The PDK used here is IHP SG13G2 with a modified .lib file: the timing, capacitance and power values were changed, while the .lef, .gds and wire RC files are unchanged. All results below are for the modified .lib, and differ from what the original PDK gives.

===== src/rtl/key_conditioner.sv =====
// Three-key conditioner: 2-flop synchronizer, shared 1 ms prescaler, per-key debounce FSM.
// Define KEY_RELEASE_PULSE_EN to add the key_release pulse output.
module key_conditioner #(
  parameter int unsigned CLK_HZ         = 50000000,
  parameter int unsigned DEBOUNCE_MS    = 20,
  parameter bit          KEY_ACTIVE_LOW = 1'b1
) (
  input  logic       clk_50M,
  input  logic       rst_n,
  input  logic [2:0] key_raw,
  output logic [2:0] key_level,
`ifdef KEY_RELEASE_PULSE_EN
  output logic [2:0] key_press,
  output logic [2:0] key_release
`else
  output logic [2:0] key_press
`endif
);

  localparam int unsigned TicksPerMs = CLK_HZ / 1000;
  localparam int unsigned PreW       = (TicksPerMs > 1) ? $clog2(TicksPerMs) : 1;
  localparam logic [PreW-1:0] PreLast = PreW'(TicksPerMs - 1);
  localparam logic [5:0] DebTarget    = 6'(DEBOUNCE_MS);
  localparam logic [2:0] RawIdle      = {3{KEY_ACTIVE_LOW}};

  typedef enum logic [1:0] {
    StReleased,
    StPressPend,
    StPressed,
    StReleasePend
  } state_e;

  function automatic logic [5:0] sat_inc(input logic [5:0] v);
    return (v == 6'h3f) ? v : v + 6'd1;
  endfunction

  // Synchronizer flops reset to the idle (released) raw level.
  logic [2:0] sync1_q, sync2_q, sample;

  always_ff @(posedge clk_50M or negedge rst_n) begin
    if (!rst_n) begin
      sync1_q <= RawIdle;
      sync2_q <= RawIdle;
    end else begin
      sync1_q <= key_raw;
      sync2_q <= sync1_q;
    end
  end

  assign sample = KEY_ACTIVE_LOW ? ~sync2_q : sync2_q;

  logic [PreW-1:0] pre_q;
  logic            tick;

  assign tick = (pre_q == PreLast);

  always_ff @(posedge clk_50M or negedge rst_n) begin
    if (!rst_n) begin
      pre_q <= '0;
    end else begin
      pre_q <= tick ? '0 : pre_q + PreW'(1);
    end
  end

  state_e     state_q [3];
  state_e     state_d [3];
  logic [5:0] cnt_q   [3];
  logic [5:0] cnt_d   [3];
  logic [2:0] press_d, press_q;
`ifdef KEY_RELEASE_PULSE_EN
  logic [2:0] release_d, release_q;
`endif

  always_comb begin
    press_d = '0;
`ifdef KEY_RELEASE_PULSE_EN
    release_d = '0;
`endif
    for (int k = 0; k < 3; k++) begin
      state_d[k] = state_q[k];
      cnt_d[k]   = cnt_q[k];
      case (state_q[k])
        StReleased: begin
          if (sample[k]) begin
            state_d[k] = StPressPend;
            cnt_d[k]   = '0;
          end
        end
        StPressPend: begin
          if (!sample[k]) begin
            state_d[k] = StReleased;
            cnt_d[k]   = '0;
          end else if (tick) begin
            cnt_d[k] = sat_inc(cnt_q[k]);
            if (sat_inc(cnt_q[k]) >= DebTarget) begin
              state_d[k] = StPressed;
              press_d[k] = 1'b1;
            end
          end
        end
        StPressed: begin
          if (!sample[k]) begin
            state_d[k] = StReleasePend;
            cnt_d[k]   = '0;
          end
        end
        StReleasePend: begin
          if (sample[k]) begin
            state_d[k] = StPressed;
            cnt_d[k]   = '0;
          end else if (tick) begin
            cnt_d[k] = sat_inc(cnt_q[k]);
            if (sat_inc(cnt_q[k]) >= DebTarget) begin
              state_d[k] = StReleased;
`ifdef KEY_RELEASE_PULSE_EN
              release_d[k] = 1'b1;
`endif
            end
          end
        end
        default: begin
          state_d[k] = StReleased;
          cnt_d[k]   = '0;
        end
      endcase
    end
  end

  always_ff @(posedge clk_50M or negedge rst_n) begin
    if (!rst_n) begin
      for (int k = 0; k < 3; k++) begin
        state_q[k] <= StReleased;
        cnt_q[k]   <= '0;
      end
      press_q <= '0;
`ifdef KEY_RELEASE_PULSE_EN
      release_q <= '0;
`endif
    end else begin
      for (int k = 0; k < 3; k++) begin
        state_q[k] <= state_d[k];
        cnt_q[k]   <= cnt_d[k];
      end
      press_q <= press_d;
`ifdef KEY_RELEASE_PULSE_EN
      release_q <= release_d;
`endif
    end
  end

  // Level comes straight from the state register, so it moves on the same cycle as the pulses.
  always_comb begin
    key_level = '0;
    for (int k = 0; k < 3; k++) begin
      key_level[k] = (state_q[k] == StPressed) || (state_q[k] == StReleasePend);
    end
  end

  assign key_press = press_q;
`ifdef KEY_RELEASE_PULSE_EN
  assign key_release = release_q;
`endif

endmodule


===== config.mk =====
export PLATFORM = ihp-sg13g2
export DESIGN_NAME = key_conditioner
export DESIGN_NICKNAME = d
export VERILOG_FILES = /design/src/rtl/key_conditioner.sv
export SDC_FILE = /design/constraint.sdc
export NUM_CORES = 1
export LEC_CHECK = 0
export BUFFER_PORTS_ARGS = -buffer_cell sg13g2_buf_2
export CAP_MARGIN = 10
export CORE_MARGIN = 35
export CORE_UTILIZATION = 35
export CTS_CLUSTER_SIZE = 4
export DETAILED_ROUTE_END_ITERATION = 10
export LIB_FILES = /design/modified/sg13g2_stdcell_typ_1p20V_25C.lib
export SYNTH_ARGS = -nofsm -noshare
export SYNTH_HDL_FRONTEND = slang
export SYNTH_SLANG_ARGS = --single-unit

===== constraint.sdc =====
create_clock -name clk_50M -period 2.75 [get_ports clk_50M]
set_input_delay 0.55 -clock clk_50M [delete_from_list [all_inputs] [get_ports clk_50M]]
set_output_delay 0.55 -clock clk_50M [all_outputs]
set_load 0.02 [all_outputs]

===== ihp-sg13g2_excerpts/config.mk =====
# Excerpt of ihp-sg13g2/config.mk
# The design's config.mk overrides what is set with ?=.
export DONT_USE_CELLS += \
sg13g2_lgcp_1 \
sg13g2_sighold \
sg13g2_slgcp_1 \
sg13g2_dfrbp_2
export MIN_ROUTING_LAYER    ?= Metal2
export MAX_ROUTING_LAYER    ?= Metal5

===== ihp-sg13g2_excerpts/tech.lef =====
# Excerpt of ihp-sg13g2/lef/sg13g2_tech.lef
LAYER Metal2
  TYPE ROUTING ;
  DIRECTION VERTICAL ;
  PITCH 0.48 ;
  WIDTH 0.20 ;
END Metal2
LAYER Metal3
  TYPE ROUTING ;
  DIRECTION HORIZONTAL ;
  PITCH 0.42 ;
  WIDTH 0.20 ;
END Metal3
LAYER Metal4
  TYPE ROUTING ;
  DIRECTION VERTICAL ;
  PITCH 0.48 ;
  WIDTH 0.20 ;
END Metal4
LAYER Metal5
  TYPE ROUTING ;
  DIRECTION HORIZONTAL ;
  PITCH 0.42 ;
  WIDTH 0.20 ;
END Metal5
# Excerpt of ihp-sg13g2/lef/sg13g2_stdcell.lef
SITE CoreSite
  CLASS CORE ;
  SIZE 0.48 BY 3.78 ;
END CoreSite

===== ihp-sg13g2_excerpts/setRC.tcl =====
# Excerpt of ihp-sg13g2/setRC.tcl
# Resistance in kohm and capacitance in pF, per um of wire. Final timing uses extracted values instead.
set_layer_rc -layer Metal2 -resistance 2.53519E-03 -capacitance 1.69121E-04
set_layer_rc -layer Metal3 -resistance 1.54329E-03 -capacitance 1.82832E-04
set_layer_rc -layer Metal4 -resistance 6.31424E-04 -capacitance 1.66454E-04
set_layer_rc -layer Metal5 -resistance 6.84051E-04 -capacitance 8.57431E-05
set_wire_rc -signal -resistance 2.07259E-03 -capacitance 1.73072E-04
set_wire_rc -clock -resistance 2.48603E-03 -capacitance 1.44812E-04

===== ihp-sg13g2_excerpts/modified/cells.lib =====
/* Modified .lib (not the original IHP SG13G2 values) */
/* An excerpt, not the whole library; the values are the modified ones that the flow read. It holds,
   for a selection of cell families, the type with the most total area after synthesis of the first
   run. It also covers part of the worst setup path after synthesis of the first run. Some of that
   path's arcs have their delay table, with only the index points near the path's slews and loads.
   Of an arc's conditions, only those that set its delay on the path are kept. The other tables are
   samples, cut to their first index points. Everything else is left out. */
/* /design/modified/sg13g2_stdcell_typ_1p20V_25C.lib (modified) */
library (sg13g2_stdcell_typ_1p20V_25C) {
  delay_model : table_lookup;
  capacitive_load_unit (1,pf);
  leakage_power_unit : "1pW";
  time_unit : "1ns";
  voltage_unit : "1V";
  nom_voltage : 1.2;
  power_lut_template (POWER_7x7ds1) {
    variable_1 : input_transition_time;
    variable_2 : total_output_net_capacitance;
  }
  lu_table_template (TIMING_DELAY_7x7ds1) {
    variable_1 : input_net_transition;
    variable_2 : total_output_net_capacitance;
  }
  power_lut_template (passive_POWER_7x1ds1) {
    variable_1 : input_transition_time;
  }
  cell (sg13g2_a21oi_1) {
    area : 9.072;
    cell_leakage_power : 62.9624;
    pin (Y) {
      direction : "output";
      function : "!((A1*A2)+B1)";
      max_capacitance : 0.3;
      timing () {
        related_pin : "A1";
        timing_sense : negative_unate;
        timing_type : combinational;
        cell_rise (TIMING_DELAY_7x7ds1) {
          index_1 ("0.0186, 0.0966");
          index_2 ("0.001, 0.0234, 0.039");
          values ( \
            "0.0300225, 0.11437, 0.171991", \
            "0.0464946, 0.135144, 0.193036" \
          );
        }
      }
    }
    pin (A1) {
      direction : "input";
      capacitance : 0.00370712;
    }
    pin (A2) {
      direction : "input";
      capacitance : 0.00375087;
    }
    pin (B1) {
      direction : "input";
      capacitance : 0.0035403;
    }
  }
  cell (sg13g2_and2_1) {
    area : 9.072;
    cell_leakage_power : 108.712;
    pin (X) {
      direction : "output";
      function : "(A*B)";
      max_capacitance : 0.3;
      timing () {
        related_pin : "A";
        timing_sense : positive_unate;
        timing_type : combinational;
        cell_rise (TIMING_DELAY_7x7ds1) {
          index_1 ("0.0186, 0.0966, 0.174");
          index_2 ("0.001, 0.0234, 0.039");
          values ( \
            "0.0430934, 0.0878033, 0.11621", \
            "0.0640167, 0.109359, 0.137717", \
            "0.0777472, 0.123627, 0.152131" \
          );
        }
      }
    }
    pin (A) {
      direction : "input";
      capacitance : 0.00284767;
    }
    pin (B) {
      direction : "input";
      capacitance : 0.00284045;
    }
  }
  cell (sg13g2_buf_8) {
    area : 23.5872;
    cell_leakage_power : 318.637;
    pin (X) {
      direction : "output";
      function : "A";
      max_capacitance : 2.4;
      timing () {
        related_pin : "A";
        timing_sense : positive_unate;
        timing_type : combinational;
        cell_rise (TIMING_DELAY_7x7ds1) {
          index_1 ("0.0186, 0.0966");
          index_2 ("0.001, 0.1872");
          values ( \
            "0.0614574, 0.141582", \
            "0.103046, 0.184465" \
          );
        }
      }
    }
    pin (A) {
      direction : "input";
      capacitance : 0.00907973;
    }
  }
  cell (sg13g2_dfrbpq_1) {
    area : 48.9888;
    cell_leakage_power : 219.522;
    pin (Q) {
      direction : "output";
      function : "IQ";
      max_capacitance : 0.3;
      timing () {
        related_pin : "CLK";
        timing_sense : non_unate;
        timing_type : rising_edge;
        cell_fall (TIMING_DELAY_7x7ds1) {
          index_1 ("0.0186, 0.0966, 0.174");
          index_2 ("0.001, 0.0234");
          values ( \
            "0.100285, 0.135927", \
            "0.124731, 0.160454", \
            "0.141165, 0.17687" \
          );
        }
      }
    }
    pin (CLK) {
      direction : "input";
      capacitance : 0.00276968;
      internal_power () {
        rise_power (passive_POWER_7x1ds1) {
          index_1 ("0.0186, 0.0966, 0.174");
          values ( \
            "0.0111573, 0.0107671, 0.0107938" \
          );
        }
      }
    }
    pin (D) {
      direction : "input";
      capacitance : 0.00141962;
    }
    pin (RESET_B) {
      direction : "input";
      capacitance : 0.00508666;
    }
    ff (IQ,IQN) {
      clear : "RESET_B'";
      clocked_on : "CLK";
      next_state : "D";
    }
  }
  cell (sg13g2_inv_1) {
    area : 5.4432;
    cell_leakage_power : 44.7323;
    pin (Y) {
      direction : "output";
      function : "!(A)";
      max_capacitance : 0.3;
      timing () {
        related_pin : "A";
        timing_sense : negative_unate;
        timing_type : combinational;
        cell_rise (TIMING_DELAY_7x7ds1) {
          index_1 ("0.0186, 0.0966, 0.174");
          index_2 ("0.001, 0.0234, 0.039");
          values ( \
            "0.01748, 0.0721624, 0.108916", \
            "0.0338584, 0.108272, 0.146491", \
            "0.0420404, 0.136876, 0.179551" \
          );
        }
      }
    }
    pin (A) {
      direction : "input";
      capacitance : 0.00326889;
    }
  }
  cell (sg13g2_mux2_1) {
    area : 18.144;
    cell_leakage_power : 194.608;
    pin (X) {
      direction : "output";
      function : "(!S*A0)+(S*A1)";
      max_capacitance : 0.3;
      timing () {
        related_pin : "S";
        timing_sense : negative_unate;
        timing_type : combinational;
        when : "(A0 * !A1)";
        cell_fall (TIMING_DELAY_7x7ds1) {
          index_1 ("0.0186, 0.0966, 0.174");
          index_2 ("0.001, 0.0234");
          values ( \
            "0.146923, 0.216965", \
            "0.182312, 0.252277", \
            "0.204862, 0.274702" \
          );
        }
      }
    }
    pin (A0) {
      direction : "input";
      capacitance : 0.00280836;
    }
    pin (A1) {
      direction : "input";
      capacitance : 0.00291346;
    }
    pin (S) {
      direction : "input";
      capacitance : 0.00510081;
    }
  }
  cell (sg13g2_nand3_1) {
    area : 9.072;
    cell_leakage_power : 65.3886;
    pin (Y) {
      direction : "output";
      function : "!(A*B*C)";
      max_capacitance : 0.3;
      timing () {
        related_pin : "C";
        timing_sense : negative_unate;
        timing_type : combinational;
        cell_fall (TIMING_DELAY_7x7ds1) {
          index_1 ("0.0186, 0.0966");
          index_2 ("0.001, 0.0234");
          values ( \
            "0.0371482, 0.125133", \
            "0.0538804, 0.145446" \
          );
        }
      }
      internal_power () {
        related_pin : "C";
        rise_power (POWER_7x7ds1) {
          index_1 ("0.0186, 0.0966");
          index_2 ("0.001, 0.0234");
          values ( \
            "0.00298031, 0.00299542", \
            "0.00271127, 0.00286021" \
          );
        }
      }
    }
    pin (A) {
      direction : "input";
      capacitance : 0.00270698;
    }
    pin (B) {
      direction : "input";
      capacitance : 0.00282892;
    }
    pin (C) {
      direction : "input";
      capacitance : 0.00280042;
    }
  }
  cell (sg13g2_nor2_1) {
    area : 7.2576;
    cell_leakage_power : 67.168;
    pin (Y) {
      direction : "output";
      function : "!(A+B)";
      max_capacitance : 0.3;
    }
    pin (A) {
      direction : "input";
      capacitance : 0.00273661;
    }
    pin (B) {
      direction : "input";
      capacitance : 0.00262715;
    }
  }
  cell (sg13g2_nor2b_2) {
    area : 12.7008;
    pin (Y) {
      direction : "output";
      function : "!(A+!B_N)";
      max_capacitance : 0.6;
      timing () {
        related_pin : "B_N";
        timing_sense : positive_unate;
        timing_type : combinational;
        cell_rise (TIMING_DELAY_7x7ds1) {
          index_1 ("0.0966, 0.174");
          index_2 ("0.001, 0.0468, 0.078");
          values ( \
            "0.116584, 0.252127, 0.34221", \
            "0.14183, 0.278166, 0.368214" \
          );
        }
      }
    }
    pin (A) {
      direction : "input";
      capacitance : 0.00510449;
    }
    pin (B_N) {
      direction : "input";
      capacitance : 0.00241242;
    }
  }
  cell (sg13g2_nor3_2) {
    area : 16.3296;
    pin (Y) {
      direction : "output";
      function : "!(A+B+C)";
      max_capacitance : 0.6;
      timing () {
        related_pin : "B";
        timing_sense : negative_unate;
        timing_type : combinational;
        cell_rise (TIMING_DELAY_7x7ds1) {
          index_1 ("0.0966, 0.174");
          index_2 ("0.001, 0.0468");
          values ( \
            "0.0892436, 0.298488", \
            "0.103805, 0.324675" \
          );
        }
      }
    }
    pin (A) {
      direction : "input";
      capacitance : 0.00518372;
    }
    pin (B) {
      direction : "input";
      capacitance : 0.00517662;
    }
    pin (C) {
      direction : "input";
      capacitance : 0.00501466;
    }
  }
  cell (sg13g2_nor4_1) {
    area : 10.8864;
    pin (Y) {
      direction : "output";
      function : "!(A+B+C+D)";
      max_capacitance : 0.3;
      timing () {
        related_pin : "A";
        timing_sense : negative_unate;
        timing_type : combinational;
        cell_rise (TIMING_DELAY_7x7ds1) {
          index_1 ("0.0186, 0.0966");
          index_2 ("0.001, 0.0234");
          values ( \
            "0.11587, 0.382602", \
            "0.141161, 0.408673" \
          );
        }
      }
    }
    pin (A) {
      direction : "input";
      capacitance : 0.00268807;
    }
    pin (B) {
      direction : "input";
      capacitance : 0.0027027;
    }
    pin (C) {
      direction : "input";
      capacitance : 0.0026751;
    }
    pin (D) {
      direction : "input";
      capacitance : 0.00254933;
    }
  }
  cell (sg13g2_o21ai_1) {
    area : 9.072;
    cell_leakage_power : 65.8528;
    pin (Y) {
      direction : "output";
      function : "!((A1+A2)*B1)";
      max_capacitance : 0.3;
      timing () {
        related_pin : "A1";
        timing_sense : negative_unate;
        timing_type : combinational;
        cell_rise (TIMING_DELAY_7x7ds1) {
          index_1 ("0.0186, 0.0966, 0.174");
          index_2 ("0.001, 0.0234");
          values ( \
            "0.0775361, 0.259407", \
            "0.110604, 0.296997", \
            "0.132105, 0.329167" \
          );
        }
      }
      internal_power () {
        related_pin : "B1";
        rise_power (POWER_7x7ds1) {
          index_1 ("0.0186, 0.0966, 0.174");
          index_2 ("0.001, 0.0234, 0.039");
          values ( \
            "0.00189875, 0.00247455, 0.002466", \
            "0.0017268, 0.00220992, 0.00225361", \
            "0.00189305, 0.00204774, 0.00220062" \
          );
        }
      }
    }
    pin (A1) {
      direction : "input";
      capacitance : 0.00316926;
    }
    pin (A2) {
      direction : "input";
      capacitance : 0.00314016;
    }
    pin (B1) {
      direction : "input";
      capacitance : 0.00301705;
    }
  }
  cell (sg13g2_or3_1) {
    area : 12.7008;
    cell_leakage_power : 80.4692;
    pin (X) {
      direction : "output";
      function : "(A+B+C)";
      max_capacitance : 0.3;
      timing () {
        related_pin : "A";
        timing_sense : positive_unate;
        timing_type : combinational;
        cell_rise (TIMING_DELAY_7x7ds1) {
          index_1 ("0.0186, 0.0966, 0.174");
          index_2 ("0.001, 0.0234");
          values ( \
            "0.0413161, 0.0846061", \
            "0.0674829, 0.111025", \
            "0.085273, 0.129514" \
          );
        }
      }
    }
    pin (A) {
      direction : "input";
      capacitance : 0.00334656;
    }
    pin (B) {
      direction : "input";
      capacitance : 0.00326064;
    }
    pin (C) {
      direction : "input";
      capacitance : 0.00309997;
    }
  }
  cell (sg13g2_xnor2_1) {
    area : 14.5152;
    cell_leakage_power : 153.866;
    pin (Y) {
      direction : "output";
      function : "!(A^B)";
      max_capacitance : 0.3;
      timing () {
        related_pin : "A";
        timing_sense : non_unate;
        timing_type : combinational;
        cell_rise (TIMING_DELAY_7x7ds1) {
          index_1 ("0.0186, 0.0966, 0.174");
          index_2 ("0.001, 0.0234");
          values ( \
            "0.0522203, 0.178958", \
            "0.0786603, 0.20984", \
            "0.0950853, 0.236512" \
          );
        }
      }
    }
    pin (A) {
      direction : "input";
      capacitance : 0.00612775;
    }
    pin (B) {
      direction : "input";
      capacitance : 0.00554626;
    }
  }
}

The following results are with the modified .lib, not the original.
Word-level counts from Yosys, hierarchy flattened
Cells that the tools add are included.
- word-level logic and storage cells: 122
- input bits: 5
- register bits: 49
- output and inout bits: 6
- equal/unequal tests: 31
- $add $sub $neg: 4
- bitwise gates (word level): 1
- reductions and logical operators: 12
- mux-type cells: 61
- order comparisons: 3
- operators by type and width (cell ; count):
    6-bit 2-to-1 mux ; 18
    6-bit case mux with 4 select lines ; 3
    2-bit 2-to-1 mux ; 24
    3-bit != test (second input constant) ; 12
    2-bit case mux with 4 select lines ; 3
    6-bit by 1-bit adder with 6-bit output (second input constant) ; 3
    6-bit equality test (second input constant) ; 3
    6-bit by 5-bit >= comparator with 1-bit output (second input constant) ; 3
    6-bit AND reduction ; 3
    16-bit by 1-bit adder with 16-bit output (second input constant) ; 1
    16-bit equality test (second input constant) ; 1
    16-bit 2-to-1 mux ; 1
    2-bit equality test (second input constant) ; 6
    1-bit 2-to-1 mux ; 12
    2-bit != test (second input constant) ; 6
    2-bit by 1-bit equality test with 1-bit output (second input constant) ; 3
    2-bit zero test ; 3
    2-bit AND reduction ; 3
    1-bit logical OR ; 3
    3-bit inverter ; 1

Depth between registers and ports, before layout
Gate-level depths: netlist of the first run.
- word-level depth: 7
- mapped depth: 7

Least setup slack after synthesis of the first run
No wires, ideal clock.
- path type: flip-flop to flip-flop
- from: register pre_q[10]
- to: register state_q[1] (netlist bit)
- setup time: 80 ps
- setup slack: 1844 ps
- required time: 2670 ps
- clock period less this slack: 906 ps
- cell stages (with the launch flop): 6
- buffers on the path: 0
- data arrival time: 826 ps
- path through: dfrbpq_1 nor4_1 nor2b_2 nand3_1 nor3_2 mux2_1
- longest elaborated chain between the ends: 3
- RTL lines (item ; RTL line ; RTL):
    start: declaration ; 52 ; logic [PreW-1:0] pre_q;
    start signal: assignment ; 61 ; pre_q <= tick ? '0 : pre_q + PreW'(1);
    16-bit equality test * ; 55 ; assign tick = (pre_q == PreLast);
    3-bit != test (no source line) ; - ;
    6-bit AND reduction (no source line) * ; - ;
    end signal: indexed assignment ; 132 ; state_q[k] <= StReleased;
    end signal: indexed assignment ; 141 ; state_q[k] <= state_d[k];
    end: declaration ; 65 ; state_e state_q [3];
Every way passes the cells marked *; elsewhere a longest branch is shown, timed or not.
A chain may end at the register's enable or synchronous reset.

Worst setup path after layout of the first run
- from: register pre_q[0]
- to: register state_q[5] (netlist bit)
The elaborated chain is that of the path after synthesis.

The excerpt's cells in the synthesized netlist of the first run
- instances and area (cell type ; count ; area of all instances (µm²)):
    dfrbpq_1 ; 49 ; 2400.5
    o21ai_1 ; 33 ; 299.4
    nand3_1 ; 18 ; 163.3
    xnor2_1 ; 11 ; 159.7
    a21oi_1 ; 16 ; 145.2
    nor2_1 ; 15 ; 108.9
    inv_1 ; 18 ; 98.0
    and2_1 ; 10 ; 90.7
    mux2_1 ; 3 ; 54.4
    nor3_2 ; 3 ; 49.0
    buf_8 ; 2 ; 47.2
    nor4_1 ; 2 ; 21.8
    nor2b_2 ; 1 ; 12.7
    or3_1 ; 1 ; 12.7
    types not in the excerpt (16) ; 71 ; 760.2
    total ; 253 ; 4423.5

Cell delays on the worst setup path before layout of the first run
No wires, ideal clock.
- path type: flip-flop to flip-flop
- clock arrival at the launching flip-flop: 0.0000 ns
- arcs (cell type ; timing arc ; transitions ; input transition (ns) ; fanout ; output load (pF) ; cell delay (ns)):
    dfrbpq_1 ; CLK->Q ; rise->fall ; 0.0000 ; 4 ; 0.0142 ; 0.1155
    nor4_1 ; A->Y ; fall->rise ; 0.0341 ; 1 ; 0.0024 ; 0.1382
    nor2b_2 ; B_N->Y ; rise->rise ; 0.1056 ; 3 ; 0.0088 ; 0.1425
    nand3_1 ; C->Y ; rise->fall ; 0.0802 ; 4 ; 0.0151 ; 0.1075
    nor3_2 ; B->Y ; fall->rise ; 0.1039 ; 3 ; 0.0107 ; 0.1352
    mux2_1 ; S->X ; rise->fall ; 0.1097 ; 1 ; 0.0014 ; 0.1875
- data arrival time: 0.8264 ns
- required time: 2.6705 ns
- setup slack: 1.8441 ns

The following results are with the modified .lib, not the original.
==> metrics.txt, run 1 <==
run status completed; Post-Synthesis Net Count 258; Post-Synthesis Cell Area 4420 um^2; internal power contribution 1120 uW; Crit. End Element flip-flop; largest net degree at the start of global routing 9; multiplexer area fraction after synthesis 1.23%; synth top area cells dfrbpq_1, o21ai_1, nand3_1; Metal4 Wirelength 43 um; simple-gate portion of the synthesized area 22.1%; Post-Syn Area per Cell 17.5 um^2; drt first pass iters 4; DRT antenna net count 0; required time worst endpoint 2930 ps; largest family of logic cells by synthesized area simple AND/OR/NAND/NOR gates; cell taking the most area after synthesis dfrbpq_1; LEAKAGE 0.248 uW; input/output buffers 10; post-route insts no fill 285; Most used DFF post-synth dfrbpq_1; sw power 180 uW; vias in the first global route 1,788; Routed wire per std cell 21.6 um; total number of vias 1,777; Net Sw Frac 13.8%; Post-DP HPWL 4370 um; #FFs+latches synth 49; Metal3 WL post-DR 2520 um; final worst slack 1360 ps; final worst path period share 50.4%; Max Clock Freq 721 MHz; post-route cell area 4710 um^2; Max Fanout on Critical Path 8; max_cap viols 0; Yosys top cell area share 54.3%; Resize count post-CTS 0; Max Slew Vio Count 0; WL Metal2 3580 um; pins over their fanout limit 0; n_diodes 0; vias per cell 6.24; Reg clk slew, reported paths 50 ps; final core area utilization 38.3%; final setup vio count 0; post-synthesis compound-gate area fraction 11.5%; Hold Violations, Final 0; Seq/Total Area, Yosys 54.3%; Worst-Skew Late Latency 260 ps; Post-CTS Repair Setup Buffers 0; gr usage total 2.61%; Placed Cells 269; Gate power share 2.4%; Max VDD drop 2320 uV; post-layout min period 1390 ps; total gr overflow 0; Routed WL 6150 um; Tap Count 0; DRC 0; CP arrival 1570 ps; Clock Path Buffers 2; Die Footprint 33,300 um^2; IO Pins 11; core area 12,300 um^2; Clk network pwr share 23.3%; Power Density 277 nW/um^2; RSZ-0062 raised after global routing false; most common cell after layout, fill and taps aside dfrbpq_1; clock root cell buf_4; initial antenna violation count 0; Synthesis Warnings 1; CTS tree done; setup_tns 0 ps; xor and xnor area share after synthesis 6.56%; commonest cells after routing, fill and taps aside dfrbpq_1, o21ai_1, inv_1, nand3_1, buf_2; Worst Hold Class reg2reg; Post-layout nets 285; Cell Area, Placed 4520 um^2; Critical Path Start Type flip-flop; hold_buf cts 0; initial core utilization 35.9%; RD Place Congestion 0.466; measured slew at the worst slew-check pin 265 ps; Setup WS pre-CTS 1250 ps; Die Width 182 um; first-pass GRT wire length 10,300 um; layout cell share with drive strength beyond 1 10.9%; starting DRC count in detailed routing 64; skew final 7.49 ps; Crit Path Class reg2reg; placement row count 29; Gate Count Post-Synth 253; CTS Sinks 49; Synth-to-Final Area Change 6.48%; H-tree Lvls 3; CTS buffer count 9; Max transition margin 89.4%; chip height 182 um; Yosys cell types 30; sequential power share 74.3%
synthesized netlist by cell type (2+ instances only):
cell type  count
nand3_1       18
mux2_1         3
buf_8          2
and2_1        10
and3_1         4
xor2_1         9
nor3_1         9
inv_1         18
o21ai_1       33
nor2b_1        3
xnor2_1       11
nand4_1        6
a21o_1         4
nor2_1        15
nor3_2         3
buf_1          3
nor4_1         2
a21oi_1       16
dfrbpq_1      49
nand2b_1       2
nand2_1       16
nand3b_1       9
layout make-up:
type / count / area [um^2]
fill: 790 / 7600
clock buffer: 16 / 194
sequential: 49 / 2400
inverter: 18 / 98.0
multi-input combinational: 179 / 1830
timing repair buffer: 23 / 185
power groups by stage:
stage                     clock network, uW  registers, uW  logic (uW)
after floorplan                           0            984        14.6
after global placement                    0            984        30.2
after detailed placement                  0            984        30.8
after CTS                               316            969        31.0
after global routing                    343            968        34.2
final                                   305            970        30.7
per-layer routing:
metal	GRT usage, %	part of all wire (%)
Metal2	6.70	58
Metal3	4.01	41
Metal4	0	0.70
Metal5	0	0
flip-flops by register name, indices dropped and copies added, names as in the netlist:
register	cells
cnt_q	18
pre_q	16
state_q	6
key_press	3
sync1_q	3
sync2_q	3
cells by family (layout without fill, tap and decap cells):
kind of cell | Yosys count | after routing
buffers and inverters | 25 | 57
AO/OA/AOI/OAI | 54 | 54
XOR/XNOR | 20 | 20
AND/OR/NAND/NOR | 102 | 102
multiplexers | 3 | 3
flip-flops | 49 | 49
metrics by stage:
| step | hold WS (ps) | total power (uW) |
|---|---|---|
| finish | 128 | 1310 |
| global route | 133 | 1350 |
| CTS | 129 | 1320 |
| detailed placement | 119 | 1010 |
| global placement | 119 | 1010 |
| floorplan | 118 | 999 |
critical path: stages (launching register included):
cell	delay, ps
dfrbpq_1	150
nand4_1	200
nor2b_2	110
and3_1	150
buf_1	190
buf_1	240
nand3_1	120
mux2_1	160
path summary, 6_finish.rpt:
kind                                      startpoint                endpoint  slack [ps]  cells past startpoint
worst min register to register  sync1_q[2]$_DFF_PN1_    sync2_q[2]$_DFF_PN1_         130                      0
worst max-delay path              pre_q[0]$_DFF_PN0_  state_q[5]$_DFFE_PN0P_        1360                      7
worst min-delay path            sync1_q[2]$_DFF_PN1_    sync2_q[2]$_DFF_PN1_         130                      0
worst max register to register    pre_q[0]$_DFF_PN0_  state_q[5]$_DFFE_PN0P_        1360                      7
max in group asynchronous                      rst_n  state_q[5]$_DFFE_PN0P_        1540                      4
min in group asynchronous                      rst_n      pre_q[1]$_DFF_PN0_         470                      1
(Power assumes the default switching activity.)
==> run 2: changes to the inputs <==
- ABC_AREA: default -> 1
- clock period: 2.75 -> 1.4 ns (I/O delays scaled with it)
The following results are with the modified .lib, not the original.
==> metrics.txt, run 2 <==
clock root cell buf_4; RSZ-0062 raised after global routing false; Cell Area, Placed 4540 um^2 (+0.44%); Max Clock Freq 915 MHz (+27%); post-route cell area 4730 um^2 (+0.42%); Post-CTS Repair Setup Buffers 0 (unchanged); Largest regs cnt_q x18, pre_q x16, state_q x6; placement row count 28 (-3.4%); H-tree Lvls 3 (unchanged); core area 11,800 um^2 (-3.9%); reg2reg start pre_q[1]$_DFF_PN0_; total gr overflow 0 (unchanged); Crit. End Element flip-flop; HP Start key_raw[2]; sw power 352 uW (+96%); commonest cells after routing, fill and taps aside nand2_1, inv_1, dfrbpq_1, nand3_1; Tap Count 0 (unchanged); initial antenna violation count 0 (unchanged); Hold Violations, Final 0 (unchanged); Reg clk slew, reported paths 50 ps (about the same); chip height 182 um (-0.14%); Max Slew Vio Count 0 (unchanged); first-pass GRT wire length 10,600 um (+2.6%); DRT antenna net count 0 (unchanged); post-route insts no fill 323 (+13%); Synthesis Warnings 1 (unchanged); Synth-to-Final Area Change 7.42%; max_cap viols 0 (unchanged); required time worst endpoint 1580 ps (-1350 ps); final worst path period share 78.1% (+28 points); most common cell in the netlist nand2_1; Gate Count Post-Synth 288 (+14%); worst hold path depth 2 (+2); Max transition margin 89.8% (+0.35 points); vias in the first global route 1,850 (+3.5%); Die Footprint 33,200 um^2 (-0.28%); Worst path max stage delay 150 ps (-90 ps); total number of vias 1,861 (+4.7%); Post-layout nets 323 (+13%); Worst path top cell family by delay simple AND/OR/NAND/NOR gates; vias per cell 5.76 (-7.6%); post-layout min period 1090 ps (-293 ps); worst hold endpoint sync1_q[2]$_DFF_PN1_; Worst-Skew Late Latency 270 ps (about the same); input/output buffers 10 (unchanged); Post-Synthesis Net Count 293 (+14%); Power Density 539 nW/um^2 (+95%); Critical Path Start Type flip-flop; CTS Sinks 49 (unchanged); max FFs per register 18 (unchanged); Clk network pwr share 23.7% (+0.4 points); Post-Syn Area per Cell 15.3 um^2 (-13%); CTS tree done; most common cell after layout, fill and taps aside nand2_1; Resize count post-CTS 0 (unchanged); hold_buf cts 0 (unchanged); internal power contribution 2200 uW (+95%); Most used DFF post-synth dfrbpq_1; crit path from pre_q[1]$_DFF_PN0_; layout cell share with drive strength beyond 1 10.2% (-0.66 points); Routed WL 6400 um (+4.1%); cell taking the most area after synthesis dfrbpq_1; largest reg by FF count cnt_q; CP cell instances nand3_1 -> nor2b_2 -> nand4_1 -> nor2_2 -> nand4_1 -> nor2_2 -> xor2_1; DRC 0 (unchanged); LEAKAGE 0.234 uW (-5.5%); IO Pins 11 (unchanged); largest net degree at the start of global routing 9 (unchanged); Yosys top cell area share 54.5% (+0.25 points); Crit Path Class reg2reg; Routed wire per std cell 19.8 um (-8.1%); crit path max-delay cell type dfrbpq_1; initial core utilization 37.2% (+1.3 points); run status completed; Placed Cells 307 (+14%); drt first pass iters 4 (unchanged); Seq/Total Area, Yosys 54.5% (+0.25 points); RD Place Congestion 0.470 (+1.1%); Yosys cell types 26 (-13%); CTS buffer count 9 (unchanged); Max VDD drop 5820 uV (+150%); gr usage total 2.70% (+0.094 points); #FFs+latches synth 49 (unchanged); Post-DP HPWL 4770 um (+9.2%); Worst Hold Class in2reg; top cells by count, synth nand2_1, inv_1, dfrbpq_1, nand3_1, a21oi_1; Post-Synthesis Cell Area 4400 um^2 (-0.45%); synth top area cells dfrbpq_1, nand2_1, inv_1; final setup vio count 0 (unchanged); starting DRC count in detailed routing 54 (-16%); Clock Path Buffers 2 (unchanged); reg2reg end pre_q[13]$_DFF_PN0_; Bufs and invs on worst path 0 (-2); Net Sw Frac 13.8% (+0.023 points); R2R cell count 7 (unchanged); sequential power share 74.4% (about the same); pins over their fanout limit 0 (unchanged); skew final 4.78 ps (-2.71 ps); Max Fanout on Critical Path 5 (-3); R2R Setup Slk 310 ps (-1060 ps); setup_tns 0 ps (unchanged); Die Width 182 um (-0.14%); CP arrival 1270 ps (-300 ps); Gate power share 1.9% (-0.5 points); n_diodes 0 (unchanged); measured slew at the worst slew-check pin 256 ps (-8.84 ps); fillcell total 740 (-6.3%)
## run 2: worst max path at each step
stage,to,slack [ps],cells after the start
6_report,pre_q[13]$_DFF_PN0_,310,7
3_3_place_gp,pre_q[14]$_DFF_PN0_,340,10
3_5_place_dp,pre_q[13]$_DFF_PN0_,320,7
2_1_floorplan,key_press[1]$_DFF_PN0_,470,11
4_1_cts,pre_q[13]$_DFF_PN0_,300,7
5_1_grt,pre_q[13]$_DFF_PN0_,190,7
## run 2: cell families after synthesis
logic type	synth area share [%]
AO/OA/AOI/OAI	8.53
AND/OR/NAND/NOR	25.1
buffers and inverters	8.24
XOR/XNOR	3.63
flip-flops	54.5
## run 2: layer usage
layer | track usage (%) | share of wire, % | routed length (um)
Metal5 | 0 | 0 | 0
Metal4 | 0 | 0.81 | 52
Metal3 | 4.38 | 44 | 2790
Metal2 | 6.65 | 56 | 3560
## run 2: power by group through the flow
stage | clock network, uW | logic (uW) | registers [uW]
5_1_grt | 685 | 53.9 | 1890
2_1_floorplan | 0 | 15.5 | 1930
3_5_place_dp | 0 | 49.0 | 1930
4_1_cts | 626 | 49.5 | 1900
6_report | 606 | 48.3 | 1900
3_3_place_gp | 0 | 48.5 | 1930
## run 2: final cells by class
type / count / area [um^2] / area share (%)
Multi-Input combinational cell: 182 / 1640 / 34.7
Sequential cell: 49 / 2400 / 50.7
Timing Repair Buffer: 25 / 216 / 4.56
Inverter: 51 / 279 / 5.91
Clock buffer: 16 / 194 / 4.10
## run 2: metrics by stage
step | hold slack [ps] | total power, uW | worst slack [ps] | util (%)
after global routing | 75.9 | 2630 | 191 | 40.0
after detailed placement | 119 | 1980 | 319 | 38.3
final | 108 | 2550 | 307 | 40.0
after global placement | 118 | 1970 | 339 | 38.3
after CTS | 93.4 | 2570 | 298 | 40.0
after floorplan | 118 | 1940 | 472 | -
